### src/rtl/binary_search_ctrl_pkg.sv
// Shared definitions for the number-guessing controller.
// Covers state encodings, the initial interval bounds and the floor-midpoint helper.
package binary_search_ctrl_pkg;

    typedef enum logic [1:0] {
        S_IDLE = 2'd0,
        S_ASK  = 2'd1,
        S_DONE = 2'd2,
        S_ERR  = 2'd3
    } state_t;

    localparam logic [7:0] INIT_LO    = 8'd0;
    localparam logic [7:0] INIT_HI    = 8'd255;
    localparam logic [7:0] INIT_GUESS = 8'd127;

    // The sum needs one extra bit so that (255 + 255) still halves correctly.
    function automatic logic [7:0] floor_mid(input logic [7:0] a, input logic [7:0] b);
        logic [8:0] sum;
        sum = {1'b0, a} + {1'b0, b};
        return sum[8:1];
    endfunction

endpackage

### src/rtl/binary_search_ctrl_if.sv
// Player-answer and guess/status bundle between the game front end and the controller.
// The master issues start and answers, and the slave (the controller) returns guess and status.
interface binary_search_ctrl_if #(
    parameter int WIDTH  = 8,
    parameter int STEP_W = 4
);
    logic              start;
    logic              higher;
    logic              lower;
    logic              correct;
    logic [WIDTH-1:0]  guess;
    logic [STEP_W-1:0] steps;
    logic              busy;
    logic              done;
    logic              error;

    modport master (
        output start, higher, lower, correct,
        input  guess, steps, busy, done, error
    );

    modport slave (
        input  start, higher, lower, correct,
        output guess, steps, busy, done, error
    );
endinterface

### src/rtl/binary_search_ctrl_mid.sv
// Combinational floor((a+b)/2) for two 8-bit operands.
// The sum is formed at 9 bits, so it never overflows.
module binary_search_ctrl_mid
    import binary_search_ctrl_pkg::*;
(
    input  logic [7:0] a,
    input  logic [7:0] b,
    output logic [7:0] mid
);
    assign mid = floor_mid(a, b);
endmodule

### src/rtl/binary_search_ctrl.sv
// Binary-search controller for the guessing game.
// It holds [lo,hi], drives a registered guess (which feeds bin2bcd) and flags contradictory answers.
module binary_search_ctrl
    import binary_search_ctrl_pkg::*;
#(
    parameter int WIDTH  = 8,
    parameter int STEP_W = 4
) (
    input  logic                 clk,
    input  logic                 rst,
    binary_search_ctrl_if.slave  bus
);
    state_t            state_reg;
    logic [WIDTH-1:0]  lo_reg;
    logic [WIDTH-1:0]  hi_reg;
    logic [WIDTH-1:0]  guess_reg;
    logic [STEP_W-1:0] steps_reg;
    logic              busy_reg;
    logic              done_reg;
    logic              error_reg;

    // Slot 0 gives the next guess after "higher", and slot 1 gives it after "lower".
    logic [WIDTH-1:0] op_a  [2];
    logic [WIDTH-1:0] op_b  [2];
    logic [WIDTH-1:0] mid_y [2];

    assign op_a[0] = guess_reg + WIDTH'(1);
    assign op_b[0] = hi_reg;
    assign op_a[1] = lo_reg;
    assign op_b[1] = guess_reg - WIDTH'(1);

    genvar gi;
    generate
        for (gi = 0; gi < 2; gi++) begin : g_mid
            binary_search_ctrl_mid u_mid (
                .a   (op_a[gi]),
                .b   (op_b[gi]),
                .mid (mid_y[gi])
            );
        end
    endgenerate

    logic              answer_ok;
    logic [STEP_W-1:0] steps_inc;

    assign answer_ok = $onehot({bus.higher, bus.lower, bus.correct});
    assign steps_inc = (steps_reg == '1) ? steps_reg : steps_reg + STEP_W'(1);

    always_ff @(posedge clk or posedge rst) begin
        if (rst) begin
            state_reg <= S_IDLE;
            lo_reg    <= INIT_LO;
            hi_reg    <= INIT_HI;
            guess_reg <= '0;
            steps_reg <= '0;
            busy_reg  <= 1'b0;
            done_reg  <= 1'b0;
            error_reg <= 1'b0;
        end else if (bus.start) begin
            state_reg <= S_ASK;
            lo_reg    <= INIT_LO;
            hi_reg    <= INIT_HI;
            guess_reg <= INIT_GUESS;
            steps_reg <= '0;
            busy_reg  <= 1'b1;
            done_reg  <= 1'b0;
            error_reg <= 1'b0;
        end else if (state_reg == S_ASK && answer_ok) begin
            // A guess sitting on the bound it would have to move past means the player contradicted an earlier answer.
            if (bus.higher) begin
                if (guess_reg == hi_reg) begin
                    state_reg <= S_ERR;
                    busy_reg  <= 1'b0;
                    error_reg <= 1'b1;
                end else begin
                    lo_reg    <= op_a[0];
                    guess_reg <= mid_y[0];
                    steps_reg <= steps_inc;
                end
            end else if (bus.lower) begin
                if (guess_reg == lo_reg) begin
                    state_reg <= S_ERR;
                    busy_reg  <= 1'b0;
                    error_reg <= 1'b1;
                end else begin
                    hi_reg    <= op_b[1];
                    guess_reg <= mid_y[1];
                    steps_reg <= steps_inc;
                end
            end else begin
                state_reg <= S_DONE;
                busy_reg  <= 1'b0;
                done_reg  <= 1'b1;
            end
        end
    end

    assign bus.guess = guess_reg;
    assign bus.steps = steps_reg;
    assign bus.busy  = busy_reg;
    assign bus.done  = done_reg;
    assign bus.error = error_reg;
endmodule

### src/flat_wrapper.sv
// flat-port wrapper written by rule: the top's interface ports become plain ports
module binary_search_ctrl_flat import binary_search_ctrl_pkg::*;
#(
    parameter int WIDTH  = 8,
    parameter int STEP_W = 4
)
  (clk, rst, bus_start, bus_higher, bus_lower, bus_correct, bus_guess, bus_steps, bus_busy, bus_done, bus_error);
  binary_search_ctrl_if #(.WIDTH(WIDTH), .STEP_W(STEP_W)) bus_i ();
  input  logic clk;
  input  logic rst;
  input wire logic [$bits(bus_i.start)-1:0] bus_start;
  input wire logic [$bits(bus_i.higher)-1:0] bus_higher;
  input wire logic [$bits(bus_i.lower)-1:0] bus_lower;
  input wire logic [$bits(bus_i.correct)-1:0] bus_correct;
  output wire logic [$bits(bus_i.guess)-1:0] bus_guess;
  output wire logic [$bits(bus_i.steps)-1:0] bus_steps;
  output wire logic [$bits(bus_i.busy)-1:0] bus_busy;
  output wire logic [$bits(bus_i.done)-1:0] bus_done;
  output wire logic [$bits(bus_i.error)-1:0] bus_error;
  assign bus_i.start = bus_start;
  assign bus_i.higher = bus_higher;
  assign bus_i.lower = bus_lower;
  assign bus_i.correct = bus_correct;
  assign bus_guess = bus_i.guess;
  assign bus_steps = bus_i.steps;
  assign bus_busy = bus_i.busy;
  assign bus_done = bus_i.done;
  assign bus_error = bus_i.error;
  binary_search_ctrl #(.WIDTH(WIDTH), .STEP_W(STEP_W)) u_core (.clk(clk), .rst(rst), .bus(bus_i));
endmodule
### config.mk
export PLATFORM = asap7
export DESIGN_NAME = binary_search_ctrl_flat
export DESIGN_NICKNAME = d
export VERILOG_FILES = /design/src/rtl/binary_search_ctrl_pkg.sv /design/src/rtl/binary_search_ctrl_if.sv /design/src/rtl/binary_search_ctrl_mid.sv /design/src/rtl/binary_search_ctrl.sv /design/src/flat_wrapper.sv
export SDC_FILE = /design/constraint.sdc
export NUM_CORES = 1
export LEC_CHECK = 0
export ABC_AREA = 1
export ABC_CLOCK_PERIOD_IN_PS = 730
export BUFFER_PORTS_ARGS = -buffer_cell BUFx2_ASAP7_75t_R
export CORE_UTILIZATION = 33
export CORNER = WC
export CTS_CLUSTER_SIZE = 12
export DETAILED_ROUTE_END_ITERATION = 6
export GPL_TIMING_DRIVEN = 0
export PLACE_DENSITY_LB_ADDON = 0.12
export SKIP_LAST_GASP = 1
export SLEW_MARGIN = 20
export SYNTH_ARGS = -nofsm -noshare
export SYNTH_HDL_FRONTEND = slang
export SYNTH_SLANG_ARGS = --single-unit
### constraint.sdc
# times in ps, capacitances in fF
create_clock -name clk -period 730 [get_ports clk]
set_input_delay 109.5 -clock clk [delete_from_list [all_inputs] [get_ports clk]]
set_output_delay 109.5 -clock clk [all_outputs]
set_load 5 [all_outputs]
# [Word level (Yosys, flattened, before mapping)]
# Cells that the tools add are included.
[totals] romBits=0 ram_bits=0 output_inout_bits=15 memories=0 regBits=33 word_cells=84 inputBits=6 latchBits=0
[op_classes] n_mux=44 bitwise_logic=0 addsub=7 shifts=0 eq_ne=13 magnitude_cmp=0 mul=0 reduce_logical=12 div_mod_pow=0
[ops] op="$mux W8" n=15
[ops] op="$mux W4" n=7
[ops] op="$add A8 B8 Y9" n=2
[ops] op="$eq A8 B8 Y1" n=2
[ops] op="$mux W1" n=16
[ops] op="$mux W2" n=6
[ops] op="$reduce_and A4 Y1" n=3
[ops] op="$reduce_and A3 Y1" n=3
[ops] op="$add A8 B1 Y8 const B" n=1
[ops] op="$ne A2 B2 Y1 const B" n=4
[ops] op="$sub A8 B1 Y8 const B" n=1
[ops] op="$ne A3 B3 Y1 const B" n=2
[ops] op="$reduce_bool A2 Y1" n=3
[ops] op="$reduce_bool A3 Y1" n=2
[ops] op="$add A4 B1 Y4 const B" n=1
[ops] op="$eq A2 B1 Y1 const B" n=2
[ops] op="$eq A4 B4 Y1 const B" n=1
[ops] op="$ne A4 B3 Y1 const B" n=1
[ops] op="$ne A3 B2 Y1 const B" n=1
[ops] op="$add A1 B1 Y2" n=1
[ops] op="$add A2 B1 Y2" n=1
[ops] op="$logic_and A1 B1 Y1" n=1

# [Logic depth before layout (Yosys ltp)]
# Gate-level depths: netlist of the first run.
[depth] depth_word=7 ltp_mapped=16 ltp_nobuf=15

# [By module]
# From an unflattened synthesis of the first run, not the netlist that was laid out.
[hier_totals] cells_unflattened=401 hier_area_um2=49.834
[by_module_without_submodules] module="binary_search_ctrl" area_each_um2=36.129 seq_area_each_um2=12.510 n_inst=1 cells_per_inst=263
[by_module_without_submodules] module="binary_search_ctrl_mid" area_each_um2=6.853 seq_area_each_um2=0.000 n_inst=2 cells_per_inst=69

# [Worst setup path after synthesis of the first run]
# Ideal clock, no wire load.
[synth_timing] kind="reg-to-reg" start="register u_core.guess_reg[0] (netlist: u_core.bus.guess[0])" end="register u_core.guess_reg[3] (netlist: u_core.bus.guess[3])" slack_ps=116.1 period_less_slack_ps=613.9 path_stages_with_launch=14 required_time_ps=693.7 t_arrival_ps=577.6 setup_time_ps=36.3 path_buffers=1 path_cell_list="DFFASRHQNx1 > BUFx12f > NOR2x2 > INVx2 > AND2x2 > INVx1 > MAJx2 > FAx1 > INVx1 > FAx1 > INVx1 > FAx1 > AO21x1 > OAI21x1"
[synth_between] elab_chain_len=7 word_cells_on_any_way=15 cone_classes="4 x add/sub; 4 x eq/ne; 6 x mux; 1 x reduce/logical"
[synth_lines] item="start: declaration" line="binary_search_ctrl.sv:16" rtl="logic [WIDTH-1:0] guess_reg;"
[synth_lines] item="start signal: assignment" line="binary_search_ctrl.sv:77" rtl="guess_reg <= mid_y[0];"
[synth_lines] item="start signal: assignment" line="binary_search_ctrl.sv:87" rtl="guess_reg <= mid_y[1];"
[synth_lines] item="$sub A8 B1 Y8" line="binary_search_ctrl.sv:30" rtl="assign op_b[1] = guess_reg - WIDTH'(1);"
[synth_lines] item="$add A8 B8 Y9" line="binary_search_ctrl_pkg.sv:19" rtl="sum = {1'b0, a} + {1'b0, b};"
[synth_lines] item="$mux W8" line="binary_search_ctrl.sv:81" rtl="if (guess_reg == lo_reg) begin"
[synth_lines] item="$mux W8" line="binary_search_ctrl.sv:80" rtl="end else if (bus.lower) begin"
[synth_lines] item="$mux W8" line="binary_search_ctrl.sv:70" rtl="if (bus.higher) begin"
[synth_lines] item="$mux W8" line="binary_search_ctrl.sv:68" rtl="end else if (state_reg == S_ASK && answer_ok) begin"
[synth_lines] item="$mux W8" line="binary_search_ctrl.sv:59" rtl="end else if (bus.start) begin"
# Several ways; a longest one is shown, not always the timed one. The select of a mux whose other input is x is not followed.
# A chain may end at the register's enable or synchronous reset.

# [Worst setup path in the final report of the first run]
# Same ends and word-level chain as after synthesis.

==> impl_metrics.py, run 1 <==
metrics = {
    "final_layout": {
        "nets": 431,
        "multi_input_area_sq_um": 27.9,
        "final_cell_mix": "INVx1, NAND2x1, DFFASRHQNx1, TIEHIx1, NOR2x1",
        "mostFrequentLayoutCell": "INVx1",
        "drive_gt1_share_pct": 27.6,
        "nFillCells": 697,
        "seqCellArea_sq_um": 12.5,
        "fin_area_sq_um": 51.5,
        "n_antenna_cell": 0,
        "area_growth_pct": 14.0,
    },
    "global_routing": {
        "grtUsagem3_pct": 13.2,
        "grt.busiest_layer": "M2",
        "grt_use_total_pct": 6.75,
        "overflow": 0,
        "use_m4_pct": 1.64,
        "grt_pass1_vias": 2885,
        "gr-usage-m2_pct": 16.2,
        "grt_max_degree": 14,
        "grt_first_pass_wirelength_microns": 1560,
    },
    "critical_path": {
        "cp-end-kind": "register",
        "cp-start-kind": "register",
        "cp.required_ps": 786,
        "cp_slowest_cell": "DFFASRHQNx1",
        "reg2reg_depth": 13,
        "reg2reg_to": "u_core.bus.guess[3]$_DFFE_PP0P_",
        "rrSetupSlack_ps": 55,
        "max_stage_delay_ps": 100,
        "crit_chain": "BUFx12f, NOR2x2, INVx2, AND2x2, INVx1, MAJx2, FAx1, INVx1, FAx1, INVx1, FAx1, AO21x1, OAI21x1",
        "crit_type": "reg2reg",
        "r2r_start": "u_core.bus.guess[0]$_DFFE_PP0P_",
        "cp.arrival_ps": 732,
        "cp_max_fo": 10,
    },
    "clocking": {
        "cts_hold_buf": 0,
        "ctsResizeCount": 0,
        "root_buffer": "BUFx4",
        "cts_tree": "built",
        "clock-sinks": 33,
        "clkSlewWorstSetupHoldPaths_ps": 31,
        "clockBufferDepth": 2,
        "post-cts-setup-buffers": 0,
        "cts_buffers": 5,
        "htreeDepth": 2,
        "insertion_delay_ps": 83,
    },
    "synthesis": {
        "synthCells": 361,
        "yosysWarnings": 1,
        "synth_cell_types": 35,
        "postSynthAreaPerCell_sq_um": 0.125,
        "synth-xor-area-share_pct": 8.91,
        "synthSimpleGateAreaFrac_pct": 27.7,
        "synth_comb_area_leader": "simple AND/OR/NAND/NOR gates",
        "ys_seq_area_share_pct": 27.7,
        "ys_ff_latch": 33,
        "synth_compound_area_share_pct": 22.5,
        "syn-cell-area_sq_um": 45.2,
        "synthAdderAreaFrac_pct": 2.55,
    },
    "floorplanning": {
        "die_y_microns": 13.7,
        "die_w_microns": 13.7,
        "coreArea_sq_um": 135,
        "die_area_sq_um": 188,
        "initial_core_util_pct": 33.4,
        "rows": 43,
        "ios": 21,
    },
    "power": {
        "fin_total_pwr_uw": 355,
        "max-vdd-ir-drop_mv": 1.58,
        "powerDensity_nw_per_um2": 6900,
        "p_leak_nw": 472,
    },
    "timing": {
        "period_minus_slack_ps": 675,
        "drv_slew": 0,
        "tightest_slew_ps": 165,
        "fin_crit_sh_pct": 92.5,
        "finalClockSkew_ps": 5.32,
        "fin_tns_setup_ps": 0,
        "rsz0062_at_grt": "no",
        "fmax_mhz": 1480,
        "hold_viol_final": 0,
        "relSlewSlack_pct": 48.6,
        "hold_ws_ps": 39.7,
        "setup_viol": 0,
    },
    "route": {
        "drt_iter0_markers": 58,
        "wirelength_microns": 984,
        "drtPass1Iterations": 3,
        "antenna_left": 0,
        "viasPerCell": 6.06,
        "drc": 0,
        "vias": 3073,
        "wl_per_cell_microns": 1.94,
    },
    "placement": {
        "gp_congestion": 0.552,
        "dp_hpwl_microns": 768,
        "port_buffers": 18,
        "dpl_cell_area_sq_um": 50.8,
    },
    "outcome": {
        "status": "finished clean",
    },
    "min_path": {
        "hold_path.class": "in2async",
    },
    "run": {
        "cap_violations": 0,
    },
}
[metrics by stage]
stage / utilization, % / instances / setup WS [ps]
floorplan: - / 393 / 116
global placement: 37.2 / 497 / 52.8
detailed placement: 37.5 / 499 / 49.9
CTS: 38.0 / 507 / 48.1
global route: 38.0 / 507 / 13.2
finish: 38.0 / 507 / 54.5
[cell families after synthesis]
kind of cell    after synthesis
other cells                   1
buf+inv                      82
compound gates               92
xor+xnor                     25
flops                        33
fa+ha+maj                     6
simple gates                122
[metal layers]
layer | wire [microns] | up-vias
M7 | 0 | -
M6 | 0 | 0
M5 | 20 | 0
M4 | 51 | 22
M3 | 480 | 92
M2 | 432 | 1750
M1 | - | 1209
[worst max-delay path by stage]
stage                                            endpoint                             from  slack (ps)
after global routing      u_core.bus.guess[3]$_DFFE_PP0P_  u_core.bus.guess[0]$_DFFE_PP0P_          13
after CTS                 u_core.bus.guess[3]$_DFFE_PP0P_  u_core.bus.guess[0]$_DFFE_PP0P_          48
after floorplan           u_core.bus.guess[3]$_DFFE_PP0P_  u_core.bus.guess[0]$_DFFE_PP0P_         116
after global placement    u_core.bus.guess[3]$_DFFE_PP0P_  u_core.bus.guess[0]$_DFFE_PP0P_          53
after detailed placement  u_core.bus.guess[3]$_DFFE_PP0P_  u_core.bus.guess[0]$_DFFE_PP0P_          50
final                     u_core.bus.guess[3]$_DFFE_PP0P_  u_core.bus.guess[0]$_DFFE_PP0P_          55
[report_power, final]
group	leakage [nW]	switching (mW)	internal (mW)
combinational	382	0.151	0.113
sequential	78.4	0.0101	0.0520
clock	11.1	0.0152	0.0128
total	472	0.176	0.178
[layout make-up]
class / count / share of cell area [%]
repair buffers: 20 / 3.23
plain buffers: 12 / 3.03
inverters: 70 / 6.26
clock buffers: 8 / 1.42
well taps: 86 / 4.87
flip-flops and latches: 33 / 24.3
tie cells: 33 / 2.80
multi-input cells: 245 / 54.1
[synthesized netlist by cell type]
cell | count | area (sq um)
INVx1 | 61 | 2.67
NAND2x1 | 37 | 3.24
DFFASRHQNx1 | 33 | 12.5
NOR2x1 | 27 | 2.36
AOI21x1 | 26 | 3.03
OAI21x1 | 23 | 2.68
AO21x1 | 21 | 1.84
AND2x2 | 16 | 1.40
XNOR2x2 | 16 | 2.57
OA21x2 | 11 | 1.12
INVx2 | 8 | 0.467
NAND3x1 | 8 | 1.28
XOR2x2 | 8 | 1.28
AND3x1 | 7 | 0.612
AO22x1 | 7 | 0.919
OR3x1 | 7 | 0.612
BUFx6f | 6 | 0.875
NAND2x2 | 6 | 0.875
FAx1 | 5 | 1.02
AND4x1 | 4 | 0.408
NOR2x2 | 4 | 0.583
AOI22x1 | 3 | 0.437
BUFx2 | 3 | 0.219
NAND3x2 | 2 | 0.583
NOR3x1 | 2 | 0.321
AND2x4 | 1 | 0.146
AO221x1 | 1 | 0.146
BUFx12f | 1 | 0.262
BUFx3 | 1 | 0.0875
BUFx4f | 1 | 0.117
INVx3 | 1 | 0.0729
MAJx2 | 1 | 0.131
OR2x2 | 1 | 0.0875
TIEHIx1 | 1 | 0.0437
XOR2x1 | 1 | 0.175
[worst max-delay path: cells and delay by family, from the launching register on]
kind / cells / cell delay, ps
compound gates: 2 / 60
buf+inv: 5 / 160
flops: 1 / 100
simple gates: 2 / 78
fa+ha+maj: 4 / 246
No activity file was read; power rests on OpenSTA's default activity.
==> inputs of run 2 (changes only) <==
==> constraint.sdc (replaced) <==
# times in ps, capacitances in fF
create_clock -name clk -period 730 [get_ports clk]
set_input_delay 36.5 -clock clk [delete_from_list [all_inputs] [get_ports clk]]
set_output_delay 36.5 -clock clk [all_outputs]
set_load 5 [all_outputs]
==> impl_metrics.py, run 2 (synthesis gave the netlist of run 1 again) <==
metrics = {
    "outcome": {
        "status": "finished clean",
    },
    "timing": {
        "fmax_mhz": 1480,
        "setup_viol": 0,
        "fin_crit_sh_pct": 92.6,
        "hold_viol_final": 0,
        "relSlewSlack_pct": 49.3,
        "period_minus_slack_ps": 676,
        "rsz0062_at_grt": "no",
        "fin_tns_setup_ps": 0,
        "finalClockSkew_ps": 5.11,
        "timing.final.ws_setup_ps": 53.9,
        "tightest_slew_ps": 162,
        "drv_slew": 0,
    },
    "floorplanning": {
        "coreArea_sq_um": 135,
        "initial_core_util_pct": 33.4,
        "rows": 43,
        "ios": 21,
        "die_w_microns": 13.7,
        "die_area_sq_um": 188,
        "die_y_microns": 13.7,
    },
    "clocking": {
        "cts_tree": "built",
        "root_buffer": "BUFx4",
        "cts_hold_buf": 2,
        "clockBufferDepth": 2,
        "post-cts-setup-buffers": 0,
        "clkSlewWorstSetupHoldPaths_ps": 32,
        "cts_buffers": 5,
        "insertion_delay_ps": 82,
        "clock-sinks": 33,
        "ctsResizeCount": 0,
        "htreeDepth": 2,
    },
    "final_layout": {
        "stdcell_count": 509,
        "area_growth_pct": 14.3,
        "nFillCells": 695,
        "final_cell_mix": "INVx1, NAND2x1, DFFASRHQNx1, TIEHIx1, NOR2x1",
        "n_antenna_cell": 0,
        "nets": 433,
        "mostFrequentLayoutCell": "INVx1",
        "drive_gt1_share_pct": 27.9,
    },
    "route": {
        "vias": 3083,
        "m2_length_microns": 431,
        "viasPerCell": 6.06,
        "wirelength_microns": 983,
        "wl_per_cell_microns": 1.93,
        "antenna_left": 0,
        "drt_iter0_markers": 59,
        "drtPass1Iterations": 3,
        "wl_m3_microns": 478,
        "drc": 0,
        "wl_m4_microns": 53,
    },
    "critical_path": {
        "cp_num_buf_inv": 5,
        "r2r_start": "u_core.bus.guess[0]$_DFFE_PP0P_",
        "reg2reg_depth": 13,
        "crit_chain": "BUFx12f, NOR2x2, INVx2, AND2x2, INVx1, MAJx2, FAx1, INVx1, FAx1, INVx1, FAx1, AO21x1, OAI21x1",
        "crit_type": "reg2reg",
        "rrSetupSlack_ps": 54,
        "cp.required_ps": 786,
        "max_stage_delay_ps": 100,
        "cp-end-kind": "register",
        "cp_max_fo": 10,
        "cp_slowest_cell": "DFFASRHQNx1",
        "cp-start-kind": "register",
        "path_depth": 13,
        "critPathTopFamily": "adder cells",
        "cp.arrival_ps": 732,
        "reg2reg_to": "u_core.bus.guess[3]$_DFFE_PP0P_",
    },
    "global_routing": {
        "grt_use_total_pct": 6.73,
        "grt_first_pass_wirelength_microns": 1560,
        "grt_max_degree": 14,
        "grt_pass1_vias": 2874,
        "overflow": 0,
    },
    "power": {
        "p_leak_nw": 474,
        "powerDensity_nw_per_um2": 6870,
        "fin_total_pwr_uw": 355,
        "max-vdd-ir-drop_mv": 1.59,
    },
    "min_path": {
        "hold_path.class": "in2reg",
        "hold_path_end": "u_core.bus.guess[6]$_DFFE_PP0P_",
        "hold_start": "bus_higher",
        "holdPathStages": 4,
    },
    "placement": {
        "port_buffers": 18,
        "post-place-ws_ps": 49.9,
        "dp_cells": 499,
        "gp_congestion": 0.552,
        "dp_hpwl_microns": 768,
    },
    "run": {
        "cap_violations": 0,
    },
}
[run 2: how the worst max path moves through the flow]
| stage | end | startpoint | slack, ps |
|---|---|---|---|
| after floorplan | u_core.bus.guess[3]$_DFFE_PP0P_ | u_core.bus.guess[0]$_DFFE_PP0P_ | 116 |
| after global placement | u_core.bus.guess[3]$_DFFE_PP0P_ | u_core.bus.guess[0]$_DFFE_PP0P_ | 53 |
| after detailed placement | u_core.bus.guess[3]$_DFFE_PP0P_ | u_core.bus.guess[0]$_DFFE_PP0P_ | 50 |
| after CTS | u_core.bus.guess[3]$_DFFE_PP0P_ | u_core.bus.guess[0]$_DFFE_PP0P_ | 48 |
| after global routing | u_core.bus.guess[3]$_DFFE_PP0P_ | u_core.bus.guess[0]$_DFFE_PP0P_ | 14 |
| final | u_core.bus.guess[3]$_DFFE_PP0P_ | u_core.bus.guess[0]$_DFFE_PP0P_ | 54 |
[run 2: metal layers]
layer	vias to the layer above	GRT usage, %	part of all wire [%]
M1	1213	-	-
M2	1742	16.2	44
M3	106	13.1	49
M4	22	1.64	5.4
M5	0	1.85	1.9
M6	0	0	0
M7	-	0	0
[run 2: cell type report]
class / count / area [sq um] / share of cell area (%)
Clock buffer: 8 / 0.729 / 1.41
Sequential cell: 33 / 12.5 / 24.2
Multi-Input combinational cell: 245 / 27.9 / 54.0
Inverter: 70 / 3.22 / 6.24
Tap cell: 86 / 2.51 / 4.86
Buffer: 12 / 1.56 / 3.02
Timing Repair Buffer: 22 / 1.81 / 3.50
Tie cell: 33 / 1.44 / 2.80
[run 2: power by group]
group,internal (mW),switching [mW]
logic,0.114,0.151
registers,0.0520,0.0101
clock network,0.0128,0.0150
[run 2: metrics by stage]
| stage | util (%) | hold slack, ps | instance area, sq um |
|---|---|---|---|
| finish | 38.1 | 6.25 | 51.6 |
| global route | 38.1 | 4.46 | 51.6 |
| floorplan | - | 73.8 | 46.6 |
| CTS | 38.1 | 2.48 | 51.6 |
| detailed placement | 37.5 | 61.1 | 50.8 |
| global placement | 37.2 | 85.2 | 50.4 |
[run 2: tightest hold or removal path, cell delays in order]
cell and delay, ps:
BUFx6f 26, AOI21x1 17, AOI21x1 19, AOI21x1 14
==> inputs of run 3 (changes only) <==
- SYNTH_HIERARCHICAL: not set -> 1
- SYNTH_MINIMUM_KEEP_SIZE: not set -> 0
==> impl_metrics.py, run 3 <==
metrics = {
    "outcome": {
        "status": "finished clean",
    },
    "final_layout": {
        "n_antenna_cell": 0,
        "multi_input_area_sq_um": 32.2,
        "final_cell_mix": "INVx1, NAND2x1, NOR2x1",
        "nFillCells": 775,
        "mostFrequentLayoutCell": "INVx1",
        "area_growth_pct": 14.0,
        "nets": 472,
        "drive_gt1_share_pct": 28.0,
        "seqCellArea_sq_um": 12.5,
    },
    "synthesis": {
        "dominantRegCellSynth": "DFFASRHQNx1",
        "synth_common_cells": "INVx1, NAND2x1, NOR2x1",
        "syn-cell-area_sq_um": 49.8,
        "postSynthAreaPerCell_sq_um": 0.124,
        "ys_seq_area_share_pct": 25.1,
        "synth_top_area_cell": "DFFASRHQNx1",
        "synthCells": 401,
        "ys_ff_latch": 33,
        "async_reset_ff_share_pct": 100,
        "synth_area_leaders": "DFFASRHQNx1, XOR2x2, NAND2x1",
        "synth_top_area_share_pct": 25.1,
        "synth_cell_types": 30,
        "yosysWarnings": 35,
        "synth_most_common_cell": "INVx1",
    },
    "critical_path": {
        "cp_max_fo": 5,
        "reg2reg_depth": 17,
        "rrSetupSlack_ps": 59,
        "cp-start-kind": "register",
        "crit_type": "reg2reg",
        "cp-end-kind": "register",
        "cp.arrival_ps": 722,
        "cp.required_ps": 781,
    },
    "clocking": {
        "clkSlewWorstSetupHoldPaths_ps": 35,
        "clockBufferDepth": 2,
        "cts_buffers": 5,
        "ctsResizeCount": 0,
        "htreeDepth": 2,
        "root_buffer": "BUFx4",
        "insertion_delay_ps": 82,
        "cts_tree": "built",
        "post-cts-setup-buffers": 0,
        "cts_hold_buf": 4,
        "clock-sinks": 33,
    },
    "floorplanning": {
        "die_y_microns": 14.3,
        "die_area_sq_um": 204,
        "die_w_microns": 14.3,
        "rows": 45,
        "coreArea_sq_um": 149,
        "initial_core_util_pct": 33.5,
        "ios": 21,
    },
    "placement": {
        "port_buffers": 18,
        "dp_hpwl_microns": 797,
        "gp_congestion": 0.553,
        "post-place-ws_ps": 58.8,
    },
    "route": {
        "drc": 0,
        "wirelength_microns": 974,
        "vias": 3200,
        "wl_per_cell_microns": 1.75,
        "viasPerCell": 5.77,
        "drt_iter0_markers": 36,
        "antenna_left": 0,
        "drtPass1Iterations": 4,
    },
    "min_path": {
        "hold_path.class": "in2reg",
        "holdPathStages": 4,
    },
    "power": {
        "max-vdd-ir-drop_mv": 1.33,
        "p_leak_nw": 557,
        "powerDensity_nw_per_um2": 5930,
    },
    "global_routing": {
        "grt_max_degree": 15,
        "use_m4_pct": 1.41,
        "overflow": 0,
        "grtUsagem3_pct": 11.5,
        "grt_use_total_pct": 6.03,
        "grt.busiest_layer": "M2",
        "gr-usage-m2_pct": 15.1,
        "grt_pass1_vias": 3041,
        "grt_first_pass_wirelength_microns": 1560,
    },
    "timing": {
        "relSlewSlack_pct": 59.3,
        "finalClockSkew_ps": 6.39,
        "fin_tns_setup_ps": 0,
        "tightest_slew_ps": 130,
        "setup_viol": 0,
        "drv_slew": 0,
        "rsz0062_at_grt": "no",
        "period_minus_slack_ps": 671,
        "fmax_mhz": 1490,
        "fin_crit_sh_pct": 91.9,
        "hold_viol_final": 0,
        "timing.final.ws_setup_ps": 59.2,
    },
    "run": {
        "cap_violations": 0,
    },
}
run 3: changes by cell type in the layout (fill, tap and decap cells not counted), moves of 5 or more:
cell and delta:
OR3x1 -7, OAI21x1 +15, XNOR2x1 +8, AOI21x1 -11
XOR2x2 +25, OAI22x1 +14, NAND2x1 +23, INVx1 +5
XNOR2x2 -10, AO21x1 -15, NOR2x1 +22, AO22x1 -7
run 3: critical path: stages, from the launching register on:
cell and delay (ps):
DFFASRHQNx1 116, BUFx4f 51, NAND2x2 25, INVx2 20, NAND2x1 26, NOR2x1 30, NAND2x1 34, NOR2x1 30
XOR2x2 62, INVx1 26, XOR2x2 57, NAND2x1 32, NOR2x1 22, NAND2x1 23, AOI21x1 22, NOR2x2 19
OAI22x1 21, OAI21x1 22
run 3: layout make-up:
class	instances	share of cell area [%]
Buffer	11	2.59
Clock buffer	7	1.62
Clock inverter	1	0.154
Inverter	77	6.34
Multi-Input combinational cell	279	56.7
Sequential cell	33	22.0
Tap cell	90	4.62
Tie cell	33	2.54
Timing Repair Buffer	24	3.44
run 3: per-stage QoR:
stage / cells / cell area (sq um) / power [mW] / util (%) / hold WS (ps)
finish: 555 / 56.8 / 0.337 / 38.2 / 10.6
global placement: 541 / 55.2 / 0.303 / 37.0 / 52.5
floorplan: 433 / 51.2 / 0.276 / - / 49.8
CTS: 555 / 56.8 / 0.340 / 38.2 / 8.65
detailed placement: 543 / 55.5 / 0.304 / 37.3 / 52.9
global route: 555 / 56.8 / 0.354 / 38.2 / 8.93
run 3: logic make-up (layout without fill, tap and decap cells):
family | after synthesis | in the layout | synth area share [%]
other | 1 | 33 | 0.0878
flip-flops | 33 | 33 | 25.1
AND/OR/NAND/NOR | 147 | 147 | 28.5
XOR/XNOR | 49 | 49 | 16.1
AO/OA/AOI/OAI | 81 | 81 | 19.3
adder cells (fa/ha/maj) | 2 | 2 | 0.819
buffers and inverters | 88 | 120 | 10.2
run 3: final timing paths:
kind	start	end
setup / recovery	u_core/bus.guess[0]$_DFFE_PP0P_	u_core/bus.guess[6]$_DFFE_PP0P_
hold / removal	bus_start	u_core/hi_reg[6]$_DFFE_PP1P_
setup reg to reg	u_core/bus.guess[0]$_DFFE_PP0P_	u_core/bus.guess[6]$_DFFE_PP0P_
hold reg to reg	u_core/state_reg[0]$_DFFE_PP0P_	u_core/state_reg[0]$_DFFE_PP0P_
max in group asynchronous	rst	u_core/hi_reg[7]$_DFFE_PP1P_
min in group asynchronous	rst	u_core/bus.steps[2]$_DFFE_PP0P_
run 3: power breakdown:
part | internal, mW | switching [mW]
Sequential | 0.0444 | 0.00837
Clock | 0.0192 | 0.0165
Combinational | 0.107 | 0.141
Total | 0.170 | 0.166
run 3: metal layers:
metal	up-vias	wire [microns]
M2	1808	454
M3	85	462
M5	0	16
M1	1291	-
M6	0	0
M4	16	40
M7	-	0
